==> src/rtl/seg_scan_display.sv <==
// seg_scan_display: multiplexed hex display driver with a selectable data
// channel.
//
// One of CHANNELS packed data words is captured into a snapshot register.
// The snapshot is scanned out one hex digit at a time, at REFRESH_DIV clocks
// per digit.
//
// Ports:
//   clock     : rising-edge clock
//   reset_n   : asynchronous active-low reset
//   ch_data   : CHANNELS packed words; channel k = [k*DATA_W +: DATA_W]
//   step      : level input; each rising edge advances sel_index
//   hold      : 1 = freeze the snapshot (a new step still captures once)
//   lz_blank  : 1 = blank leading-zero digits (digit 0 is always shown)
//   seg       : active-high segments, seg[0]=a .. seg[6]=g
//   dp        : decimal point, lit on digit 0 while hold=1
//   digit_en  : one-hot active-high digit enable
//   sel_index : currently selected channel
module seg_scan_display #(
  parameter  int DIGITS      = 4,
  parameter  int CHANNELS    = 8,
  parameter  int REFRESH_DIV = 50000,
  localparam int DATA_W      = 4 * DIGITS,
  localparam int SEL_W       = $clog2(CHANNELS)
) (
  input  logic                       clock,
  input  logic                       reset_n,
  input  logic [CHANNELS*DATA_W-1:0] ch_data,
  input  logic                       step,
  input  logic                       hold,
  input  logic                       lz_blank,
  output logic [6:0]                 seg,
  output logic                       dp,
  output logic [DIGITS-1:0]          digit_en,
  output logic [SEL_W-1:0]           sel_index
);

  localparam int SCAN_W = (DIGITS > 1) ? $clog2(DIGITS) : 1;
  localparam int PRE_W  = $clog2(REFRESH_DIV);

  localparam logic [SEL_W-1:0]  SEL_LAST  = SEL_W'(CHANNELS - 1);
  localparam logic [SCAN_W-1:0] SCAN_LAST = SCAN_W'(DIGITS - 1);
  localparam logic [PRE_W-1:0]  PRE_LAST  = PRE_W'(REFRESH_DIV - 1);

  function automatic logic [6:0] hex7(input logic [3:0] v);
    logic [6:0] s;
    case (v)
      4'h0: s = 7'h3F;
      4'h1: s = 7'h06;
      4'h2: s = 7'h5B;
      4'h3: s = 7'h4F;
      4'h4: s = 7'h66;
      4'h5: s = 7'h6D;
      4'h6: s = 7'h7D;
      4'h7: s = 7'h07;
      4'h8: s = 7'h7F;
      4'h9: s = 7'h6F;
      4'hA: s = 7'h77;
      4'hB: s = 7'h7C;
      4'hC: s = 7'h39;
      4'hD: s = 7'h5E;
      4'hE: s = 7'h79;
      default: s = 7'h71;
    endcase
    return s;
  endfunction

  logic              step_q;
  logic              rise;
  logic [SEL_W-1:0]  sel_q, sel_d;
  logic              load_pend_q, load_pend_d;
  logic [DATA_W-1:0] snap_q, snap_d;
  logic [PRE_W-1:0]  pre_q, pre_d;
  logic [SCAN_W-1:0] scan_q, scan_d;
  logic [6:0]        seg_q, seg_d;
  logic              dp_q, dp_d;
  logic [DIGITS-1:0] digit_en_q, digit_en_d;

  logic [3:0]        nibble;
  logic [DIGITS-1:0] upper_zero;
  logic              zero_acc;
  logic              blank;

  always_comb begin
    rise = step & ~step_q;

    sel_d = sel_q;
    if (rise) begin
      sel_d = (sel_q == SEL_LAST) ? '0 : sel_q + SEL_W'(1);
    end

    // load_pending lets a step capture the new channel once while holding;
    // the capture uses the already-advanced sel_q on the following edge.
    load_pend_d = rise;

    snap_d = snap_q;
    if (!hold || load_pend_q) begin
      snap_d = ch_data[int'(sel_q)*DATA_W +: DATA_W];
    end

    pre_d  = pre_q;
    scan_d = scan_q;
    if (pre_q == PRE_LAST) begin
      pre_d  = '0;
      scan_d = (scan_q == SCAN_LAST) ? '0 : scan_q + SCAN_W'(1);
    end else begin
      pre_d = pre_q + PRE_W'(1);
    end

    // upper_zero[k] = nibbles k..DIGITS-1 of the snapshot are all zero.
    zero_acc   = 1'b1;
    upper_zero = '0;
    for (int unsigned i = 0; i < DIGITS; i++) begin
      zero_acc = zero_acc & (snap_q[(DIGITS-1-i)*4 +: 4] == 4'h0);
      upper_zero[DIGITS-1-i] = zero_acc;
    end

    nibble = snap_q[int'(scan_q)*4 +: 4];
    blank  = lz_blank && (scan_q != '0) && upper_zero[scan_q];

    seg_d = blank ? '0 : hex7(nibble);

    digit_en_d         = '0;
    digit_en_d[scan_q] = 1'b1;

    dp_d = (scan_q == '0) && hold;
  end

  always_ff @(posedge clock or negedge reset_n) begin
    if (!reset_n) begin
      step_q      <= 1'b0;
      sel_q       <= '0;
      load_pend_q <= 1'b0;
      snap_q      <= '0;
      pre_q       <= '0;
      scan_q      <= '0;
      seg_q       <= '0;
      dp_q        <= 1'b0;
      digit_en_q  <= '0;
    end else begin
      step_q      <= step;
      sel_q       <= sel_d;
      load_pend_q <= load_pend_d;
      snap_q      <= snap_d;
      pre_q       <= pre_d;
      scan_q      <= scan_d;
      seg_q       <= seg_d;
      dp_q        <= dp_d;
      digit_en_q  <= digit_en_d;
    end
  end

  assign seg       = seg_q;
  assign dp        = dp_q;
  assign digit_en  = digit_en_q;
  assign sel_index = sel_q;

endmodule

==> config.mk <==
export PLATFORM = asap7
export DESIGN_NAME = seg_scan_display
export DESIGN_NICKNAME = d
export VERILOG_FILES = /design/src/rtl/seg_scan_display.sv
export SDC_FILE = /design/constraint.sdc
export NUM_CORES = 1
export LEC_CHECK = 0
export BUFFER_PORTS_ARGS = -buffer_cell BUFx2_ASAP7_75t_R
export CORE_AREA = 1 1 15.5 15.7
export CORNER = TC
export CTS_CLUSTER_DIAMETER = 50
export DETAILED_ROUTE_END_ITERATION = 16
export DIE_AREA = 0 0 16.5 16.7
export PLACE_DENSITY_LB_ADDON = 0.1
export RECOVER_POWER = 50
export SLEW_MARGIN = 25
export SYNTH_ARGS = -nofsm -noshare
export SYNTH_HDL_FRONTEND = slang
export SYNTH_SLANG_ARGS = --single-unit
==> constraint.sdc <==
# times in ps, capacitances in fF
create_clock -name clock -period 280 [get_ports clock]
set_input_delay 28 -clock clock [delete_from_list [all_inputs] [get_ports clock]]
set_output_delay 28 -clock clock [all_outputs]
set_load 10 [all_outputs]
==> asap7_excerpts/config.mk <==
# Some lines of asap7/config.mk
# A value set with ?= is a default, which the design's own settings replace.
export DONT_USE_CELLS          = *x1p*_ASAP7* *xp*_ASAP7*
export DONT_USE_CELLS          += SDF* ICG*
export IO_PLACER_H             ?= M4
export IO_PLACER_V             ?= M5
export PLACE_DENSITY ?= 0.60
export MIN_ROUTING_LAYER       ?= M2
export MIN_CLK_ROUTING_LAYER   ?= M4
export MAX_ROUTING_LAYER       ?= M7
==> asap7_excerpts/tech.lef <==
# Some lines of asap7/lef/asap7_tech_1x_201209.lef
LAYER M1
  TYPE ROUTING ;
  DIRECTION VERTICAL ;
  PITCH 0.036 ;
  WIDTH 0.018 ;
END M1
LAYER M2
  TYPE ROUTING ;
  DIRECTION HORIZONTAL ;
  WIDTH 0.018 ;
  PITCH 0.045 0.036 ;
END M2
LAYER M3
  TYPE ROUTING ;
  DIRECTION VERTICAL ;
  PITCH 0.036 ;
  WIDTH 0.018 ;
END M3
LAYER M4
  TYPE ROUTING ;
  DIRECTION HORIZONTAL ;
  PITCH 0.048 ;
  WIDTH 0.024 ;
END M4
LAYER M5
  TYPE ROUTING ;
  DIRECTION VERTICAL ;
  PITCH 0.048 ;
  WIDTH 0.024 ;
END M5
LAYER M6
  TYPE ROUTING ;
  DIRECTION HORIZONTAL ;
  PITCH 0.064 ;
  WIDTH 0.032 ;
END M6
LAYER M7
  TYPE ROUTING ;
  DIRECTION VERTICAL ;
  PITCH 0.064 ;
  WIDTH 0.032 ;
  TYPE ROUTING ;
  DIRECTION VERTICAL ;
END M7
# Some lines of asap7/lef/asap7sc7p5t_28_R_1x_220121a.lef
SITE asap7sc7p5t
  CLASS CORE ;
  SIZE 0.054 BY 0.270 ;
END asap7sc7p5t
==> asap7_excerpts/setRC.tcl <==
# Some lines of asap7/setRC.tcl
# Resistance in kohm and capacitance in fF, per um of wire. Final timing uses extracted values instead.
set_layer_rc -layer M2 -resistance 4.62311E-02 -capacitance 1.84542E-01
set_layer_rc -layer M3 -resistance 3.63251E-02 -capacitance 1.53955E-01
set_layer_rc -layer M4 -resistance 2.03083E-02 -capacitance 1.89434E-01
set_layer_rc -layer M5 -resistance 1.93005E-02 -capacitance 1.71593E-01
set_layer_rc -layer M6 -resistance 1.18619E-02 -capacitance 1.76146E-01
set_layer_rc -layer M7 -resistance 1.25311E-02 -capacitance 1.47030E-01
set_wire_rc -signal -resistance 3.23151E-02 -capacitance 1.73323E-01
set_wire_rc -clock -resistance 5.13971E-02 -capacitance 1.44549E-01
==> asap7_excerpts/cells.lib <==
/* Excerpt of the cell library that the flow read, with its values unchanged. It holds, for a
   selection of cell families, the type with the most total area after synthesis of the first run.
   Some cells of the worst setup path after synthesis of the first run are included. Delay tables
   are given for some arcs of that path, cut to the rows and columns near its slews and loads. Where
   several tables fit an arc's edges, the slowest sets its delay; tables that set no delay on this
   path are left out. All files have the units and conditions of the first. Everything else is left
   out. */
/* asap7/lib/NLDM/asap7sc7p5t_OA_RVT_TT_nldm_211120.lib.gz */
library (asap7sc7p5t_OA_RVT_TT_nldm_211120) {
  delay_model : table_lookup;
  capacitive_load_unit (1,ff);
  leakage_power_unit : "1pW";
  time_unit : "1ps";
  voltage_unit : "1V";
  nom_temperature : 25;
  nom_voltage : 0.7;
  operating_conditions (PVT_0P7V_25C) {
    process : 1;
    temperature : 25;
    voltage : 0.7;
  }
  cell (OA211x2_ASAP7_75t_R) {
    area : 0.11664;
    leakage_power () {
      value : 158.446;
    }
    pin (Y) {
      direction : output;
      function : "(A1 * B * C) + (A2 * B * C)";
    }
    pin (A1) {
      direction : input;
      capacitance : 0.488092;
    }
    pin (A2) {
      direction : input;
      capacitance : 0.516908;
    }
    pin (B) {
      direction : input;
      capacitance : 0.393812;
    }
    pin (C) {
      direction : input;
      capacitance : 0.404454;
    }
  }
}
/* asap7/lib/NLDM/asap7sc7p5t_SEQ_RVT_TT_nldm_220123.lib */
library (asap7sc7p5t_SEQ_RVT_TT_nldm_220123) {
  lu_table_template (delay_template_7x7) {
    variable_1 : input_net_transition;
    variable_2 : total_output_net_capacitance;
  }
  cell (DFFASRHQNx1_ASAP7_75t_R) {
    area : 0.37908;
    leakage_power () {
      value : 288.555;
    }
    pin (QN) {
      direction : output;
      function : "IQN";
      timing () {
        related_pin : "CLK";
        timing_sense : non_unate;
        timing_type : rising_edge;
        cell_fall (delay_template_7x7) {
          index_1 ("5, 10");
          index_2 ("1.44, 2.88, 5.76");
          values ( \
            "58.133, 67.2161, 80.6453", \
            "59.8579, 68.9454, 82.3745" \
          );
        }
      }
    }
    pin (CLK) {
      direction : input;
      capacitance : 0.462899;
    }
    pin (D) {
      direction : input;
      capacitance : 0.561679;
    }
    pin (RESETN) {
      direction : input;
      capacitance : 0.73979;
    }
    pin (SETN) {
      direction : input;
      capacitance : 1.07945;
    }
    ff (IQN,IQNN) {
      clear : "!SETN";
      clocked_on : "CLK";
      next_state : "!D";
      preset : "!RESETN";
    }
  }
}
/* asap7/lib/NLDM/asap7sc7p5t_SIMPLE_RVT_TT_nldm_211120.lib.gz */
library (asap7sc7p5t_SIMPLE_RVT_TT_nldm_211120) {
  lu_table_template (delay_template_7x7_x1) {
    variable_1 : input_net_transition;
    variable_2 : total_output_net_capacitance;
  }
  cell (NAND2x1_ASAP7_75t_R) {
    area : 0.08748;
    leakage_power () {
      value : 91.2355;
    }
    pin (Y) {
      direction : output;
      function : "(!A) + (!B)";
    }
    pin (A) {
      direction : input;
      capacitance : 0.990183;
    }
    pin (B) {
      direction : input;
      capacitance : 0.990331;
    }
  }
  cell (OR2x2_ASAP7_75t_R) {
    area : 0.08748;
    pin (Y) {
      direction : output;
      function : "(A) + (B)";
      timing () {
        related_pin : "B";
        timing_sense : positive_unate;
        timing_type : combinational;
        cell_fall (delay_template_7x7_x1) {
          index_1 ("20, 40, 80");
          index_2 ("1.44, 2.88, 5.76");
          values ( \
            "27.3217, 30.7461, 36.4453", \
            "33.2661, 36.7419, 42.4701", \
            "41.655, 45.286, 51.1951" \
          );
        }
      }
    }
    pin (A) {
      direction : input;
      capacitance : 0.506717;
    }
    pin (B) {
      direction : input;
      capacitance : 0.520764;
    }
  }
  cell (OR3x1_ASAP7_75t_R) {
    area : 0.08748;
    pin (Y) {
      direction : output;
      function : "(A) + (B) + (C)";
      timing () {
        related_pin : "C";
        timing_sense : positive_unate;
        timing_type : combinational;
        cell_fall (delay_template_7x7_x1) {
          index_1 ("20, 40");
          index_2 ("1.44, 2.88, 5.76");
          values ( \
            "34.7543, 40.6799, 50.9759", \
            "38.4776, 44.4442, 54.7112" \
          );
        }
      }
    }
    pin (A) {
      direction : input;
      capacitance : 0.591509;
    }
    pin (B) {
      direction : input;
      capacitance : 0.553062;
    }
    pin (C) {
      direction : input;
      capacitance : 0.553348;
    }
  }
  cell (OR4x2_ASAP7_75t_R) {
    area : 0.11664;
    pin (Y) {
      direction : output;
      function : "(A) + (B) + (C) + (D)";
      timing () {
        related_pin : "C";
        timing_sense : positive_unate;
        timing_type : combinational;
        cell_fall (delay_template_7x7_x1) {
          index_1 ("20, 40, 80");
          index_2 ("2.88, 5.76");
          values ( \
            "52.5477, 59.9689", \
            "56.399, 63.8025", \
            "63.4985, 71.0596" \
          );
        }
      }
    }
    pin (A) {
      direction : input;
      capacitance : 0.594252;
    }
    pin (B) {
      direction : input;
      capacitance : 0.551577;
    }
    pin (C) {
      direction : input;
      capacitance : 0.548324;
    }
    pin (D) {
      direction : input;
      capacitance : 0.565738;
    }
  }
  cell (OR5x1_ASAP7_75t_R) {
    area : 0.11664;
    pin (Y) {
      direction : output;
      function : "(A) + (B) + (C) + (D) + (E)";
      timing () {
        related_pin : "E";
        timing_sense : positive_unate;
        timing_type : combinational;
        cell_fall (delay_template_7x7_x1) {
          index_1 ("40, 80, 160");
          index_2 ("2.88, 5.76");
          values ( \
            "63.4548, 75.3126", \
            "68.4875, 80.4544", \
            "75.1443, 87.3886" \
          );
        }
      }
    }
    pin (A) {
      direction : input;
      capacitance : 0.516661;
    }
    pin (B) {
      direction : input;
      capacitance : 0.469667;
    }
    pin (C) {
      direction : input;
      capacitance : 0.468006;
    }
    pin (D) {
      direction : input;
      capacitance : 0.468636;
    }
    pin (E) {
      direction : input;
      capacitance : 0.505944;
    }
  }
  cell (XOR2x2_ASAP7_75t_R) {
    area : 0.16038;
    pin (Y) {
      direction : output;
      function : "(A * !B) + (!A * B)";
      timing () {
        related_pin : "B";
        timing_sense : negative_unate;
        timing_type : combinational;
        when : "A";
        cell_rise (delay_template_7x7_x1) {
          index_1 ("10, 20");
          index_2 ("1.44, 2.88, 5.76");
          values ( \
            "34.2749, 38.0655, 44.5554", \
            "37.7394, 41.5295, 48.0387" \
          );
        }
      }
    }
    pin (A) {
      direction : input;
      capacitance : 0.920837;
    }
    pin (B) {
      direction : input;
      capacitance : 0.972031;
    }
  }
}
Use of the excerpt's cells after synthesis of the first run
{"cell": "DFFASRHQNx1", "count": 51, "total_area_um2": 19.333}
{"cell": "OA211x2", "count": 72, "total_area_um2": 8.398}
{"cell": "NAND2x1", "count": 72, "total_area_um2": 6.299}
{"cell": "OR3x1", "count": 39, "total_area_um2": 3.412}
{"cell": "XOR2x2", "count": 8, "total_area_um2": 1.283}
{"cell": "OR2x2", "count": 5, "total_area_um2": 0.437}
{"cell": "OR5x1", "count": 2, "total_area_um2": 0.233}
{"cell": "OR4x2", "count": 1, "total_area_um2": 0.117}
{"cell": "types not in the excerpt (22)", "count": 230, "total_area_um2": 19.960}
{"cell": "total", "count": 480, "total_area_um2": 59.472}

Slew, load and delay along the worst setup path after synthesis of the first run
OpenSTA, ideal clock, no wires.
{"block": "synth_path_start", "path_type": "flip-flop to flip-flop", "launch_clk_at_ps": 0.0}
{"cell": "DFFASRHQNx1", "arc": "CLK->QN", "edge_in_out": "rise->fall", "input_transition_ps": 0.0, "fanout": 5, "output_load_fF": 3.53, "cell_delay_ps": 68.5}
{"cell": "OR5x1", "arc": "E->Y", "edge_in_out": "fall->fall", "input_transition_ps": 42.3, "fanout": 5, "output_load_fF": 3.40, "cell_delay_ps": 65.9}
{"cell": "OR4x2", "arc": "C->Y", "edge_in_out": "fall->fall", "input_transition_ps": 34.9, "fanout": 6, "output_load_fF": 4.57, "cell_delay_ps": 59.8}
{"cell": "OR3x1", "arc": "C->Y", "edge_in_out": "fall->fall", "input_transition_ps": 28.5, "fanout": 3, "output_load_fF": 1.95, "cell_delay_ps": 38.5}
{"cell": "OR2x2", "arc": "B->Y", "edge_in_out": "fall->fall", "input_transition_ps": 20.8, "fanout": 1, "output_load_fF": 0.96, "cell_delay_ps": 26.4}
{"cell": "XOR2x2", "arc": "B->Y", "edge_in_out": "fall->rise", "input_transition_ps": 10.2, "fanout": 1, "output_load_fF": 0.56, "cell_delay_ps": 32.0}
{"block": "synth_path_end", "t_arrival_ps": 291.1, "t_required_ps": 261.1, "path_slack_ps": -30.0}

==> results of run 1 <==
[state kept, by name, indices dropped and copies added (netlist names)]
| name | count |
|---|---|
| snap_q | 16 |
| dp | 1 |
| scan_q | 2 |
| step_q | 1 |
| digit_en | 4 |
| load_pend_q | 1 |
| pre_q | 16 |
| seg | 7 |
| sel_index | 3 |
[cells in the mapped netlist]
cell / count / area, sq um
MAJx2: 1 / 0.131
OR3x1: 39 / 3.41
OR4x1: 8 / 0.816
BUFx2: 29 / 2.11
NOR2x1: 5 / 0.437
OA31x2: 1 / 0.219
AND5x1: 3 / 0.350
BUFx3: 1 / 0.0875
NOR3x1: 1 / 0.160
TIEHIx1: 1 / 0.0437
AO211x2: 7 / 1.63
OR5x1: 2 / 0.233
XOR2x2: 8 / 1.28
OA21x2: 2 / 0.204
DFFASRHQNx1: 51 / 19.3
AND2x2: 18 / 1.57
AOI211x1: 7 / 1.22
OAI21x1: 25 / 2.92
AND4x1: 3 / 0.306
AND3x1: 6 / 0.525
OR2x2: 5 / 0.437
OR4x2: 1 / 0.117
NAND2x1: 72 / 6.30
XNOR2x2: 5 / 0.802
OA211x2: 72 / 8.40
AOI21x1: 1 / 0.117
OA222x2: 1 / 0.175
AO22x1: 17 / 2.23
INVx1: 87 / 3.81
AO21x1: 1 / 0.0875
[layer usage]
metal	global-route usage (%)	vias up	wire length [um]	share of wire [%]
M1	-	2039	-	-
M2	15.1	2595	610	39
M3	12.4	255	683	44
M4	4.20	66	179	12
M5	2.39	0	73	4.7
M6	0	0	0	0
M7	0	-	0	0
[critical path: cells and delay by family, from the launching register on]
family | cells | cell delay (ps)
simple gates | 4 | 165
flops | 1 | 65
xor+xnor | 1 | 32
[power by group through the flow]
stage               Combinational [mW]  Clock [mW]  Sequential [mW]
global route                      1.00       0.132            0.306
detailed placement               0.948           0            0.307
CTS                              0.952       0.125            0.301
global placement                 0.946           0            0.307
floorplan                        0.769           0            0.304
finish                           0.955       0.122            0.301
[final cells by class]
class / instances / area share (%)
Multi-Input combinational cell: 311 / 43.5
Sequential cell: 51 / 24.4
Timing Repair Buffer: 194 / 19.4
Inverter: 87 / 4.87
Tap cell: 108 / 3.97
Tie cell: 51 / 2.81
Clock buffer: 7 / 0.993
Clock inverter: 1 / 0.110
[cell families (layout without fill, tap and decap cells)]
kind of cell,count (synthesis),in the layout,synth area share [%]
and+or+nand+nor,163,163,24.7
AOI/OAI and AO/OA,134,134,28.9
buffers and inverters,117,289,10.1
DFF,51,51,32.5
xor gates and xnor gates,13,13,3.51
adders and majority gates,1,1,0.221
other,1,51,0.0735
[how the worst max path moves through the flow]
stage                          start  slack [ps]                  end
2_1_floorplan     pre_q[1]$_DFF_PN0_         -26  pre_q[13]$_DFF_PN0_
3_3_place_gp      pre_q[4]$_DFF_PN0_           5  pre_q[13]$_DFF_PN0_
3_5_place_dp   scan_q[0]$_DFFE_PN0P_           2     seg[3]$_DFF_PN0_
4_1_cts        scan_q[0]$_DFFE_PN0P_         0.5     seg[3]$_DFF_PN0_
5_1_grt           pre_q[4]$_DFF_PN0_          -4  pre_q[13]$_DFF_PN0_
6_report          pre_q[4]$_DFF_PN0_           2  pre_q[13]$_DFF_PN0_
[what timing repair did]
action                                  CTS  global route
cloned                                    0             0
setup buffers                             0             1
endpoints found under the setup margin    4             5
endpoints found under the hold margin    26             0
hold buffers                              6             0
pin swaps                                 1             5
gates resized for setup                   3             8
==> metrics.yaml, run 1 <==
cts.sinks: 51
hold-path-cell-count: 2
crit_fanout: 5
cts.clk_slew.worst_paths_ps: 28
core_sq_um: 211
cts_buffer_depth: 2
netlist_instances: 480
r2r-end: "pre_q[13]$_DFF_PN0_"
final_area_sq_um: 79.3
grt_usage_pct: 6.88
placed_area_sq_um: 77.5
drc: 0
nFillCells: 1111
multiInputGateArea_sq_um: 34.5
syn_area_per_cell_sq_um: 0.124
netlist_area_sq_um: 59.5
leakagePower_nw: 58.7
fin_skew_ps: 5.09
ys_seq_area_share_pct: 32.5
reg2reg_depth: 5
setup_ws_ps: 2.30
p_int_mw: 0.776
relSlewSlack_pct: 45.2
cp.required_ps: 324
clock_latency_ps: 60
vias: 4955
cpMaxStageDelayCell: "DFFASRHQNx1"
cts_buffers: 5
gr-total-overflow: 0
max_freq_ghz: 3.60
period_needed_ps: 278
drv_slew: 0
r2r_start: "pre_q[4]$_DFF_PN0_"
place.gp.congestion: 0.570
drt_first_pass_iters: 2
num_rows: 54
fin_util_pct: 37.6
seq_area_sq_um: 19.3
finalSetupTns_ps: 0
worstPathArrival_ps: 322
grt_max_degree: 36
setup.worst_path.end_class: "flop"
grt_pass1_wl_mm: 2.43
die_x_um: 16.5
worst_hold_slack_ps: 13.8
p_comb_share_pct: 69.3
detail_route.wirelength_mm: 1.55
htree_levels: 2
dp_slack_ps: 1.93
ioPinCount: 148
setup_viol_count_final: 0
ant_nets: 0
p_sw_mw: 0.602
cts_tree: "built"
timing.reg2reg.setup_slack_ps: 2
start_kind: "flop"
hp-class: "primary input to flop"
dpl.cell_count: 795
irDropWorstVdd_mv: 4.04
layoutNonFillerInstCount: 810
p_per_area_nw_per_um2: 17400
worstPathCellList: "OR5x1, OR4x2, OR3x1, OR2x2, XOR2x2"
status: "finished clean"
detail_route.iter0.violations: 103
worstMarginPinSlew_ps: 176
synth.distinct_cells: 30
layout_commonest_cell: "BUFx2"
start_util_pct: 28.2
timing.final.hold_violations: 0
power.total_mw: 1.38
viasPerCell: 6.12
cap_violations: 0
layout_common_cells: "154 x BUFx2, 84 x INVx1, 72 x OA211x2, 71 x NAND2x1"
num_antenna_cells: 0
p_seq_share_pct: 21.8
hold_start: "hold"
yosysWarnings: 1
ys_seq_elements: 51
rsz0062_at_grt: "yes"
layout.nets: 834
layout-drive-gt1-share_pct: 46.7
grt_pass1_vias: 4936
holdPathEnd: "dp$_DFF_PN0_"
post-route-period-util_pct: 99.2
power_frac_clock_pct: 8.8
critPathKind: "flop to flop"
hpwl_mm: 1.28
die_area_sq_um: 276
die_y_um: 16.7
port-buffer-count: 147
wl_per_cell_um: 1.91
max_stage_delay_ps: 65
p_sw_share_pct: 43.7
area_growth_pct: 33.3
cts_root_buffer: "BUFx4"
Power figures use the tool's default switching activity.
==> inputs of run 2 (changes only) <==
--- a/config.mk
+++ b/config.mk
@@ -11,7 +11,6 @@
 export CTS_CLUSTER_DIAMETER = 50
 export DETAILED_ROUTE_END_ITERATION = 16
 export DIE_AREA = 0 0 16.5 16.7
-export PLACE_DENSITY_LB_ADDON = 0.1
 export RECOVER_POWER = 50
 export SLEW_MARGIN = 25
 export SYNTH_ARGS = -nofsm -noshare
==> metrics.yaml, run 2 (synthesis gave the netlist of run 1 again) <==
status: "finished clean"
cts_buffers: 5
reg2reg_depth: 5
r2r-end: "pre_q[13]$_DFF_PN0_"
drv_slew: 0
worstMarginPinSlew_ps: 169
layout_commonest_cell: "BUFx2"
layout_common_cells: "154 x BUFx2, 85 x INVx1, 72 x NAND2x1, 72 x OA211x2"
viasPerCell: 6.18
layout.nets: 831
vias: 4981
hold_start: "step"
power.total_mw: 1.33
use_m3_pct: 10.4
detail_route.wirelength_mm: 1.43
timing.final.hold_violations: 0
cts_buffer_depth: 2
m2_usage_pct: 14.3
relSlewSlack_pct: 47.3
clock_latency_ps: 58
port-buffer-count: 147
cts_root_buffer: "BUFx4"
hp-class: "primary input to flop"
timing.reg2reg.setup_slack_ps: 2
setup.worst_path.end_class: "flop"
die_area_sq_um: 276
wl_per_cell_um: 1.78
cts_tree: "built"
start_util_pct: 28.2
cpMaxStageDelayCell: "DFFASRHQNx1"
cap_violations: 0
drc: 0
m4_usage_pct: 4.59
fin_skew_ps: 3.54
grt_pass1_vias: 4616
detail_route.iter0.violations: 116
critPathKind: "flop to flop"
ant_nets: 0
hold-path-cell-count: 3
grt_max_degree: 52
period_needed_ps: 278
place.gp.congestion: 0.569
setup_viol_count_final: 0
leakagePower_nw: 57.6
p_per_area_nw_per_um2: 16900
num_rows: 54
r2r_start: "pre_q[4]$_DFF_PN0_"
core_sq_um: 211
crit_family: "simple AND/OR/NAND/NOR gates"
max_freq_ghz: 3.60
cts.sinks: 51
fin_util_pct: 37.2
hpwl_mm: 1.17
die_x_um: 16.5
cp.required_ps: 322
rsz0062_at_grt: "yes"
cts.clk_slew.worst_paths_ps: 26
htree_levels: 2
ioPinCount: 148
area_growth_pct: 31.8
irDropWorstVdd_mv: 3.96
critical_path_depth: 5
num_antenna_cells: 0
start_kind: "flop"
holdPathEnd: "step_q$_DFF_PN0_"
cp.buffers_inverters: 0
grt_usage_pct: 6.31
worstPathArrival_ps: 320
layout-drive-gt1-share_pct: 46.1
post-route-period-util_pct: 99.3
busiest_layer: "M2"
die_y_um: 16.7
drt_first_pass_iters: 2
crit_fanout: 5
worstPathCellList: "OR5x1, OR4x2, OR3x1, OR2x2, XOR2x2"
max_stage_delay_ps: 64
nFillCells: 1094
grt_pass1_wl_mm: 2.25
gr-total-overflow: 0
run 2: cell count changes in the layout (fill, tap and decap cells not counted), sizes merged:
cell  before  now
BUF      201  197
run 2: routing by layer:
| metal | vias to the layer above | share of wire, % | wire, um |
|---|---|---|---|
| M6 | 0 | 0 | 0 |
| M7 | - | 0 | 0 |
| M2 | 2589 | 39 | 557 |
| M1 | 2032 | - | - |
| M3 | 299 | 41 | 584 |
| M5 | 0 | 5.3 | 76 |
| M4 | 61 | 15 | 214 |
run 2: how the worst max path moves through the flow:
| stage | from | end | slack, ps |
|---|---|---|---|
| after floorplan | pre_q[1]$_DFF_PN0_ | pre_q[13]$_DFF_PN0_ | -26 |
| after global placement | pre_q[4]$_DFF_PN0_ | pre_q[13]$_DFF_PN0_ | 7 |
| after detailed placement | pre_q[1]$_DFF_PN0_ | pre_q[13]$_DFF_PN0_ | 5 |
| after CTS | pre_q[1]$_DFF_PN0_ | pre_q[13]$_DFF_PN0_ | 4 |
| after global routing | pre_q[4]$_DFF_PN0_ | pre_q[13]$_DFF_PN0_ | -4 |
| final | pre_q[4]$_DFF_PN0_ | pre_q[13]$_DFF_PN0_ | 2 |
run 2: repair_timing:
item,4_1_cts,5_1_grt
pin swaps,1,3
resized for setup,0,3
endpoints found under the setup margin,1,4
hold buffers,2,3
hold endpoints to repair,2,11
setup buffers,0,3
run 2: power breakdown:
part / leakage [nW] / switching [mW] / internal (mW)
sequential: 8.56 / 0.0495 / 0.255
clock: 0.742 / 0.0636 / 0.0376
combinational: 48.3 / 0.473 / 0.448
run 2: worst reg2reg max path: cells and delay by family (launching register included):
kind	cells	stage delay, ps
AND/OR/NAND/NOR	4	167
flip-flops	1	64
XOR/XNOR	1	32
run 2: area by class of cell:
type | instances | area [sq um] | share of cell area (%)
clock inverter | 1 | 0.0729 | 0.0930
inverter | 87 | 3.83 | 4.89
timing repair buffer | 191 | 15.0 | 19.1
tap | 108 | 3.15 | 4.02
multi-input combinational | 311 | 34.2 | 43.6
clock buffer | 6 | 0.583 | 0.744
tie | 51 | 2.23 | 2.84
sequential | 51 | 19.3 | 24.7
run 2: through the flow:
stage | hold WS, ps | instances | TNS (ps) | setup slack, ps | area, sq um
detailed placement | 34.6 | 789 | 0 | 4.91 | 76.9
CTS | 1.91 | 798 | 0 | 3.62 | 77.7
global route | 0.0970 | 806 | -5.33 | -4.03 | 78.4
floorplan | 6.84 | 530 | -47.7 | -25.7 | 61.9
global placement | 34.5 | 789 | 0 | 6.56 | 76.9
finish | 3.57 | 806 | 0 | 1.84 | 78.4
==> inputs of run 3 (changes only) <==
--- a/config.mk
+++ b/config.mk
@@ -11,7 +11,6 @@
 export CTS_CLUSTER_DIAMETER = 50
 export DETAILED_ROUTE_END_ITERATION = 16
 export DIE_AREA = 0 0 16.5 16.7
-export RECOVER_POWER = 50
 export SLEW_MARGIN = 25
 export SYNTH_ARGS = -nofsm -noshare
 export SYNTH_HDL_FRONTEND = slang
==> metrics.yaml, run 3 (synthesis gave the netlist of run 1 again) <==
wl_m3_um: 581
grt_pass1_wl_mm: 2.25
timing.reg2reg.setup_slack_ps: 2
start_kind: "flop"
m4_length_um: 219
htree_levels: 2
cts_root_buffer: "BUFx4"
gr-total-overflow: 0
wl_m2_um: 555
hp-class: "primary input to flop"
cts.clk_slew.worst_paths_ps: 26
start_util_pct: 28.2
layout_commonest_cell: "BUFx2"
layout-drive-gt1-share_pct: 46.1
worstMarginPinSlew_ps: 169
grt_pass1_vias: 4616
leakagePower_nw: 58.2
cts_buffer_depth: 2
fin_skew_ps: 3.69
crit_fanout: 5
critPathKind: "flop to flop"
die_x_um: 16.5
place.gp.congestion: 0.569
nFillCells: 1091
layout_common_cells: "152 x BUFx2, 85 x INVx1, 72 x NAND2x1, 72 x OA211x2"
wl_per_cell_um: 1.78
final_area_sq_um: 78.8
vias: 4997
period_needed_ps: 278
setup.worst_path.end_class: "flop"
die_area_sq_um: 276
cts_buffers: 5
num_rows: 54
detail_route.iter0.violations: 113
hpwl_mm: 1.17
port-buffer-count: 147
finalSetupTns_ps: 0
worstPathArrival_ps: 320
clock_latency_ps: 58
cts_tree: "built"
setup_viol_count_final: 0
placed_area_sq_um: 76.9
cts.sinks: 51
drt_first_pass_iters: 2
num_antenna_cells: 0
p_per_area_nw_per_um2: 16900
relSlewSlack_pct: 47.2
worst_hold_slack_ps: 3.59
drc: 0
die_y_um: 16.7
cp.required_ps: 322
core_sq_um: 211
layout.nets: 831
viasPerCell: 6.20
rsz0062_at_grt: "yes"
status: "finished clean"
ioPinCount: 148
grt_max_degree: 52
area_growth_pct: 32.4
post-route-period-util_pct: 99.4
timing.final.hold_violations: 0
cap_violations: 0
detail_route.wirelength_mm: 1.43
irDropWorstVdd_mv: 3.97
ant_nets: 0
drv_slew: 0
grt_usage_pct: 6.31
max_freq_ghz: 3.59
[run 3: cell type report]
class,instances,area (sq um),share of cell area [%]
clock buffers,6,0.583,0.740
tie cells,51,2.23,2.83
inverters,87,3.83,4.87
clock inverters,1,0.0729,0.0926
well taps,108,3.15,4.00
multi-input cells,311,34.2,43.4
repair buffers,191,15.4,19.5
flip-flops and latches,51,19.3,24.5
[run 3: timing repair]
item                                    4_1_cts  5_1_grt
resized for setup                             0        3
endpoints found under the hold margin         2       11
endpoints found under the setup margin        1        4
hold buffers                                  2        3
pin swaps                                     1        3
setup buffers                                 0        3
[run 3: per-layer routing]
layer  up-vias  track usage, %  share of wire [%]
M4          61            4.59                 15
M6           0               0                  0
M3         302            10.4                 41
M2        2602            14.3                 39
M7           -               0                  0
M5           0            2.34                5.3
M1        2032               -                  -
[run 3: power breakdown]
group	total (mW)	internal (mW)	switching, mW
clock network	0.101	0.0376	0.0636
logic	0.922	0.449	0.473
registers	0.305	0.255	0.0495
total	1.33	0.742	0.586
[run 3: critical path: stages (launching register included)]
cell	delay, ps
DFFASRHQNx1	64
OR5x1	54
OR4x2	54
OR3x1	34
OR2x2	25
XOR2x2	32
[run 3: through the flow]
| stage | setup slack, ps | instances | power [mW] | util, % |
|---|---|---|---|---|
| after floorplan | -25.7 | 530 | 1.07 | - |
| after global placement | 6.56 | 789 | 1.23 | 36.4 |
| after detailed placement | 4.91 | 789 | 1.23 | 36.4 |
| after CTS | 3.62 | 798 | 1.33 | 36.8 |
| after global routing | -4.03 | 806 | 1.39 | 37.3 |
| final | 1.79 | 806 | 1.33 | 37.3 |
[run 3: path summary, 6_finish.rpt]
kind,startpoint,end,depth (start not counted)
max,pre_q[4]$_DFF_PN0_,pre_q[13]$_DFF_PN0_,5
min,step,step_q$_DFF_PN0_,3
max reg2reg,pre_q[4]$_DFF_PN0_,pre_q[13]$_DFF_PN0_,5
min reg2reg,snap_q[3]$_DFFE_PN0P_,snap_q[3]$_DFFE_PN0P_,1
max in group asynchronous,reset_n,digit_en[1]$_DFF_PN0_,4
min in group asynchronous,reset_n,pre_q[6]$_DFF_PN0_,4
